## src/rtl/ram_reader.sv

```systemverilog
// Tagged read front end for a pipelined RAM: tracks reads through the fixed RAM
// latency and buffers returned data in an in-order FIFO with credit-based flow control.
module ram_reader #(
    parameter int ADDR_WIDTH = 4,
    parameter int DATA_WIDTH = 8,
    parameter int TAG_WIDTH  = 4,
    parameter int NUM_PIPES  = 0,
    parameter int FIFO_DEPTH = 4,
    localparam int CW = $clog2(FIFO_DEPTH + 1)
) (
    input  logic                  clk,
    input  logic                  rst_n,
    input  logic                  req_valid,
    output logic                  req_ready,
    input  logic [ADDR_WIDTH-1:0] req_addr,
    input  logic [TAG_WIDTH-1:0]  req_tag,
    output logic [ADDR_WIDTH-1:0] ram_read_addr,
    input  logic [DATA_WIDTH-1:0] ram_read_val,
    output logic                  rsp_valid,
    input  logic                  rsp_ready,
    output logic [DATA_WIDTH-1:0] rsp_data,
    output logic [TAG_WIDTH-1:0]  rsp_tag,
    output logic [CW-1:0]         outstanding
);
    localparam int L  = NUM_PIPES + 1;
    localparam int PW = (FIFO_DEPTH > 1) ? $clog2(FIFO_DEPTH) : 1;

    logic [L-1:0]                vld_pipe_q;
    logic [L-1:0][TAG_WIDTH-1:0] tag_pipe_q;
    logic [DATA_WIDTH-1:0]       data_mem_q [FIFO_DEPTH];
    logic [TAG_WIDTH-1:0]        tag_mem_q  [FIFO_DEPTH];
    logic [PW-1:0]               wr_ptr_q, wr_ptr_d, rd_ptr_q, rd_ptr_d;
    logic [CW-1:0]               cnt_q, cnt_d, outst_q, outst_d;
    logic                        req_hs, push, pop;

    assign ram_read_addr = req_addr;
    // Ready comes only from the credit register, never from rsp_ready.
    assign req_ready     = (outst_q < CW'(FIFO_DEPTH));
    assign req_hs        = req_valid & req_ready;
    assign push          = vld_pipe_q[L-1];
    assign rsp_valid     = (cnt_q != '0);
    assign pop           = rsp_valid & rsp_ready;
    assign rsp_data      = data_mem_q[rd_ptr_q];
    assign rsp_tag       = tag_mem_q[rd_ptr_q];
    assign outstanding   = outst_q;

    always_comb begin
        wr_ptr_d = wr_ptr_q;
        rd_ptr_d = rd_ptr_q;
        cnt_d    = cnt_q;
        outst_d  = outst_q;
        if (push) wr_ptr_d = (wr_ptr_q == PW'(FIFO_DEPTH - 1)) ? '0 : wr_ptr_q + PW'(1);
        if (pop)  rd_ptr_d = (rd_ptr_q == PW'(FIFO_DEPTH - 1)) ? '0 : rd_ptr_q + PW'(1);
        case ({push, pop})
            2'b10:   cnt_d = cnt_q + CW'(1);
            2'b01:   cnt_d = cnt_q - CW'(1);
            default: cnt_d = cnt_q;
        endcase
        case ({req_hs, pop})
            2'b10:   outst_d = outst_q + CW'(1);
            2'b01:   outst_d = outst_q - CW'(1);
            default: outst_d = outst_q;
        endcase
    end

    always_ff @(posedge clk or negedge rst_n) begin
        if (!rst_n) begin
            vld_pipe_q <= '0;
            tag_pipe_q <= '0;
            wr_ptr_q   <= '0;
            rd_ptr_q   <= '0;
            cnt_q      <= '0;
            outst_q    <= '0;
            for (int i = 0; i < FIFO_DEPTH; i++) begin
                data_mem_q[i] <= '0;
                tag_mem_q[i]  <= '0;
            end
        end else begin
            // Stage L-1 lines up with the RAM output for the read it describes.
            vld_pipe_q[0] <= req_hs;
            tag_pipe_q[0] <= req_tag;
            for (int i = 1; i < L; i++) begin
                vld_pipe_q[i] <= vld_pipe_q[i-1];
                tag_pipe_q[i] <= tag_pipe_q[i-1];
            end
            if (push) begin
                data_mem_q[wr_ptr_q] <= ram_read_val;
                tag_mem_q[wr_ptr_q]  <= tag_pipe_q[L-1];
            end
            wr_ptr_q <= wr_ptr_d;
            rd_ptr_q <= rd_ptr_d;
            cnt_q    <= cnt_d;
            outst_q  <= outst_d;
        end
    end
endmodule

```

## config.mk

```make
export PLATFORM = asap7
export DESIGN_NAME = ram_reader
export DESIGN_NICKNAME = d
export VERILOG_FILES = /design/src/rtl/ram_reader.sv
export SDC_FILE = /design/constraint.sdc
export NUM_CORES = 1
export LEC_CHECK = 0
export BUFFER_PORTS_ARGS = -buffer_cell BUFx4_ASAP7_75t_R
export CAP_MARGIN = 0
export CELL_PAD_IN_SITES_DETAIL_PLACEMENT = 1
export CELL_PAD_IN_SITES_GLOBAL_PLACEMENT = 2
export CORE_MARGIN = 1.5
export CORE_UTILIZATION = 38
export CORNER = TC
export DETAILED_ROUTE_END_ITERATION = 10
export PLACE_DENSITY_LB_ADDON = 0.1
export SYNTH_ARGS = -nofsm -noshare
export SYNTH_HDL_FRONTEND = slang
export SYNTH_SLANG_ARGS = --single-unit
export TNS_END_PERCENT = 50
```

## constraint.sdc

```tcl
# times in ps, capacitances in fF
create_clock -name clk -period 780 [get_ports clk]
set_input_delay 78 -clock clk [delete_from_list [all_inputs] [get_ports clk]]
set_output_delay 78 -clock clk [all_outputs]
set_load 10 [all_outputs]
```

# After elaboration in Yosys (flattened, before gate mapping)
# Cells that the tools add are included.
dict set report word_totals {
  word_cells 54
  input_bits 20
  output_inout_bits 21
  register_bits 63
}
dict set report op_classes {
  n_lt_le_gt_ge 4
  bitwise_logic 4
  reduce_logical 4
  addsub 6
  n_eq_ne 6
  mux 16
}
# operator n
set op_table {}
lappend op_table {{32-bit bitwise mux} 1}
lappend op_table {{8-bit two-way mux} 3}
lappend op_table {{8-bit binary-select mux with 2-bit select} 1}
lappend op_table {{16-bit bitwise mux} 1}
lappend op_table {{8-bit demux with 2-bit select} 1}
lappend op_table {{4-bit two-way mux} 3}
lappend op_table {{3-bit one-hot mux with 2 select lines} 2}
lappend op_table {{4-bit binary-select mux with 2-bit select} 1}
lappend op_table {{4-bit demux with 2-bit select} 1}
lappend op_table {{2-bit == test (second input constant)} 4}
lappend op_table {{3-bit by 1-bit adder with 3-bit output (second input constant)} 2}
lappend op_table {{3-bit >= comparator (second input constant)} 2}
lappend op_table {{2-bit inverter with 3-bit output} 2}
lappend op_table {{3-bit by 1-bit subtractor with 3-bit output (second input constant)} 2}
lappend op_table {{2-bit by 1-bit adder with 2-bit output (second input constant)} 2}
lappend op_table {{2-bit by 1-bit == test with 1-bit output (second input constant)} 2}
lappend op_table {{2-bit two-way mux} 2}
lappend op_table {{2-bit nonzero test} 2}
lappend op_table {{3-bit by 1-bit < comparator with 1-bit output (second input constant)} 1}
lappend op_table {{3-bit < comparator (second input constant)} 1}
lappend op_table {{3-bit nonzero test} 1}
lappend op_table {{1-bit bitwise AND} 2}
lappend op_table {{1-bit logical AND} 1}

# Longest topological paths before layout
dict set report logic_depth {
  ltp_word 6
  mapped_depth 8
  mapped_depth_nobuf 7
}

# Worst setup path after synthesis
# Ideal clock, no wire load.
dict set report synth_path {
  path_type {flip-flop to flip-flop}
  startpoint {register outst_q[2] (netlist: outstanding[2])}
  endpoint {register outst_q[1] (netlist: outstanding[1])}
  n_path_buf 1
  period_less_slack_ps 372.4
  setup_time_ps 27.1
  required_ps 752.9
  arrival_time_ps 345.3
  stages_incl_launch_ff 9
  slack_ps 407.6
  cell_sequence {DFFASRHQNx1 BUFx2 NAND2x1 INVx2 OR3x1 FAx1 AOI21x1 OA211x2 AOI211x1}
}
dict set report synth_via {
  elab_chain_cells 4
  word_cells_on_any_way 6
  classes_between {order compare: 1; eq/ne: 2; mux: 1; bitwise: 1; reduce/logical: 1}
}
# item line
set synth_rtl {}
lappend synth_rtl {{from (decl)} 33} ;# logic [CW-1:0] cnt_q, cnt_d, outst_q, outst_d;
lappend synth_rtl {{from (signal assigned)} 93} ;# outst_q <= outst_d;
lappend synth_rtl {{3-bit < comparator (*)} 38} ;# assign req_ready = (outst_q < CW'(FIFO_DEPTH));
lappend synth_rtl {{1-bit bitwise AND (*)} 39} ;# assign req_hs = req_valid & req_ready;
lappend synth_rtl {{via req_hs} 34} ;# logic req_hs, push, pop;
lappend synth_rtl {{2-bit by 1-bit == test with 1-bit output / 2-bit == test (equally long branches)} 59} ;# case ({req_hs, pop})
lappend synth_rtl {{3-bit one-hot mux with 2 select lines (*)} 59}
lappend synth_rtl {{via outst_d[1]} 33}
# Mark *: on every way through the listed nets, which the timed path passes. The rest lies on a longest branch.
# A chain may end at the register's enable or synchronous reset.

# Worst setup path after layout
dict set report layout_path {
  startpoint {register rd_ptr_q[0]}
  endpoint {output rsp_tag[2]}
}
dict set report layout_via {
  elab_chain_cells 4
}
# item line
set layout_rtl {}
lappend layout_rtl {{from (decl)} 32} ;# logic [PW-1:0] wr_ptr_q, wr_ptr_d, rd_ptr_q, rd_ptr_d;
lappend layout_rtl {{from (signal assigned)} 91} ;# rd_ptr_q <= rd_ptr_d;
lappend layout_rtl {{2-bit inverter with 3-bit output (implied by the code)} 44} ;# assign rsp_tag = tag_mem_q[rd_ptr_q];
lappend layout_rtl {{4-bit binary-select mux with 2-bit select} 44}
lappend layout_rtl {{4-bit two-way mux (implied by the code) (2 in a row)} 44}
lappend layout_rtl {{to (decl)} 22} ;# output logic [TAG_WIDTH-1:0] rsp_tag,
# Every way passes these cells. The select of a mux whose other input is x is not followed.

==> out/metrics.yaml <==
synthesis:
  syn_inst: 354
  syn_area_um2: 49.4
  postSynth.asyncResetShare: 1.00
  synth.area.top_cells: "DFFASRHQNx1, AO21x1, NAND2x1"
  synthFlopType: "DFFASRHQNx1"
  avgSynthCellArea_um2: 0.139
  netlist.top_cell.by_area: "DFFASRHQNx1"
  synth_seq_cells: 63
  seq_area_frac_synth: 0.484
  synth_top_area_frac: 0.484
  synth.distinct_cells: 29
  ys.warnings.count: 1
worst_setup_path:
  critPathMaxFanout: 28
  worstPathRequired_ps: 702
  criticalPathCategory: "reg2out"
  critPathCaptureType: "primary output"
  slowest_delay_ps: 143
  slowest_stage: "DFFASRHQNx1"
  regToRegSetupSlack_ps: 386
  worstReg2RegStart: "wr_ptr_q[1]$_DFFE_PN0P_"
  worstPathCellList: "BUFx3, NAND2x1, OA211x2, AO21x1, BUFx4"
  critical_path.endpoint: "rsp_tag[2]"
  r2r_end: "tag_mem_q[14]$_DFFE_PN0P_"
  reg2reg_depth: 3
  crit_arrival_ps: 399
  worstSetupStartpointType: "flip-flop"
  crit_start: "rd_ptr_q[0]$_DFFE_PN0P_"
layout:
  final_cell_mix: "DFFASRHQNx1, TIEHIx1, INVx1, AO21x1, BUFx4"
  nFillCells: 813
  nNetsFinal: 450
  finalInstanceArea_um2: 56.8
  area_delta_synth_final_pct: 15.1
  drive_above_1_share: 0.214
  finalNonFillerCells: 516
  antennaDiodeCount: 0
timing:
  skew_ps: 3.22
  setup_viol: 0
  fin_crit_sh: 0.612
  whs_ps: 22.8
  fin_ws_ps: 303
  slew_headroom: 0.245
  fin_crit_ps: 477
  rsz0062_at_grt: "no"
  fmax_mhz: 2100
  maxSlewViolCount: 0
  fin_tns_setup_ps: 0
  hold_violations: 0
  worst_pin_slew_ps: 241
flow_run:
  drv_cap: 0
die:
  core_um2: 126
  die_w_um: 14.4
  boundaryPins: 41
  initial_core_util: 0.393
  die_y_um: 14.4
  rows: 41
  fp.dieArea_um2: 207
placed_design:
  post-dp-hpwl_um: 637
  gp_congestion: 0.494
  io_buffers: 32
  place_area_um2: 55.2
  dp_slack_ps: 371
  place_inst: 500
pwr:
  p_leak_nw: 34.7
  p_per_area_nw_per_um2: 10500
  ir_drop_v: 0.00214
detailed_routing:
  wl_per_cell_um: 1.97
  wl_m4_um: 48
  firstDrtPassIters: 3
  via_per_inst: 6.36
  wl_m2_um: 421
  m3_length_um: 515
  drc_errors: 0
  dr.first_iter.drc_count: 103
  drtAntennaViolNets: 0
  drt_wl_total_um: 1020
  via_count: 3280
grt:
  grt_start_max_net_pins: 64
  grt_use_total: 0.0622
  grt_remaining_overflow: 0
  grt_pass1_wl_um: 1630
  first_global_vias: 3172
clock_network:
  cts_resized: 0
  clkLatencyLatePin_ps: 61
  cts_buffer_depth: 2
  cts_tree: "done"
  cts_buffers: 9
  postCtsSetupBuffers: 0
  hold_buffers: 0
  cts.sinks: 63
  h-tree-depth: 3
  clk_pin_slew_ps: 20
  root_buffer: "BUFx4"
worst_hold_path:
  hold_class: "in2reg"
run_status:
  status: "finished clean"
==> synth_stat cells, drive strengths merged, types with 2 or more instances <==
master and count:
NAND2 29, OA211 17, AOI21 14, BUF 31, XNOR2 5, AOI211 2
AND4 24, INV 55, OR3 10, DFFASRHQN 63, OA21 13, AND3 18
AO21 47, NOR2 16, AND2 3
==> final cells by class <==
class	count	area, µm²	share of cell area
Clock buffer	16	1.63	0.0287
Inverter	55	2.46	0.0434
Multi-Input combinational cell	204	20.3	0.358
Sequential cell	63	23.9	0.420
Tap cell	82	2.39	0.0421
Tie cell	63	2.76	0.0485
Timing Repair Buffer	33	3.35	0.0590
==> worst max-delay path, delay by kind of cell, from the launching register on <==
family / cells / cell delay [ps]
AOI/OAI and AO/OA: 2 / 61
DFF: 1 / 143
buffers and inverters: 2 / 112
and+or+nand+nor: 1 / 14
==> logic make-up after synthesis <==
family	synth area share
simple gates	0.192
fa+ha+maj	0.00413
compound gates	0.196
xor+xnor	0.0195
other cells	0.000886
buf+inv	0.104
flops	0.484
==> through the flow <==
stage	total power [W]	utilization
after CTS	0.000601	0.452
after detailed placement	0.000534	0.439
final	0.000596	0.452
after floorplan	0.000480	-
after global routing	0.000621	0.452
after global placement	0.000532	0.439
==> layer usage <==
metal,global-route usage,part of all wire
M7,0,0
M6,0,0
M5,0.0252,0.032
M4,0.0179,0.047
M3,0.126,0.51
M2,0.136,0.41
==> report_power, final <==
part | internal (W) | switching, W | leakage, nW | total [W]
registers | 0.000156 | 0.0000596 | 11.1 | 0.000216
logic | 0.000137 | 0.000175 | 21.7 | 0.000312
clock network | 0.0000354 | 0.0000325 | 1.89 | 0.0000678
total | 0.000329 | 0.000267 | 34.7 | 0.000596
==> state kept, by name, indices dropped and copies added (netlist names) <==
register / count
outstanding: 3
wr_ptr_q: 2
tag_pipe_q: 4
data_mem_q: 32
rd_ptr_q: 2
cnt_q: 3
push: 1
tag_mem_q: 16
==> how the worst min path moves through the flow <==
stage | startpoint | end | slack [ps] | depth (start not counted)
after floorplan | tag_mem_q[12]$_DFFE_PN0P_ | tag_mem_q[12]$_DFFE_PN0P_ | 56 | 1
after global routing | req_tag[3] | tag_pipe_q[3]$_DFF_PN0_ | 17 | 1
final | req_tag[1] | tag_pipe_q[1]$_DFF_PN0_ | 23 | 1
after global placement | tag_mem_q[12]$_DFFE_PN0P_ | tag_mem_q[12]$_DFFE_PN0P_ | 58 | 1
after CTS | req_tag[3] | tag_pipe_q[3]$_DFF_PN0_ | 20 | 1
after detailed placement | tag_mem_q[12]$_DFFE_PN0P_ | tag_mem_q[12]$_DFFE_PN0P_ | 58 | 1
(Power assumes the default switching activity.)
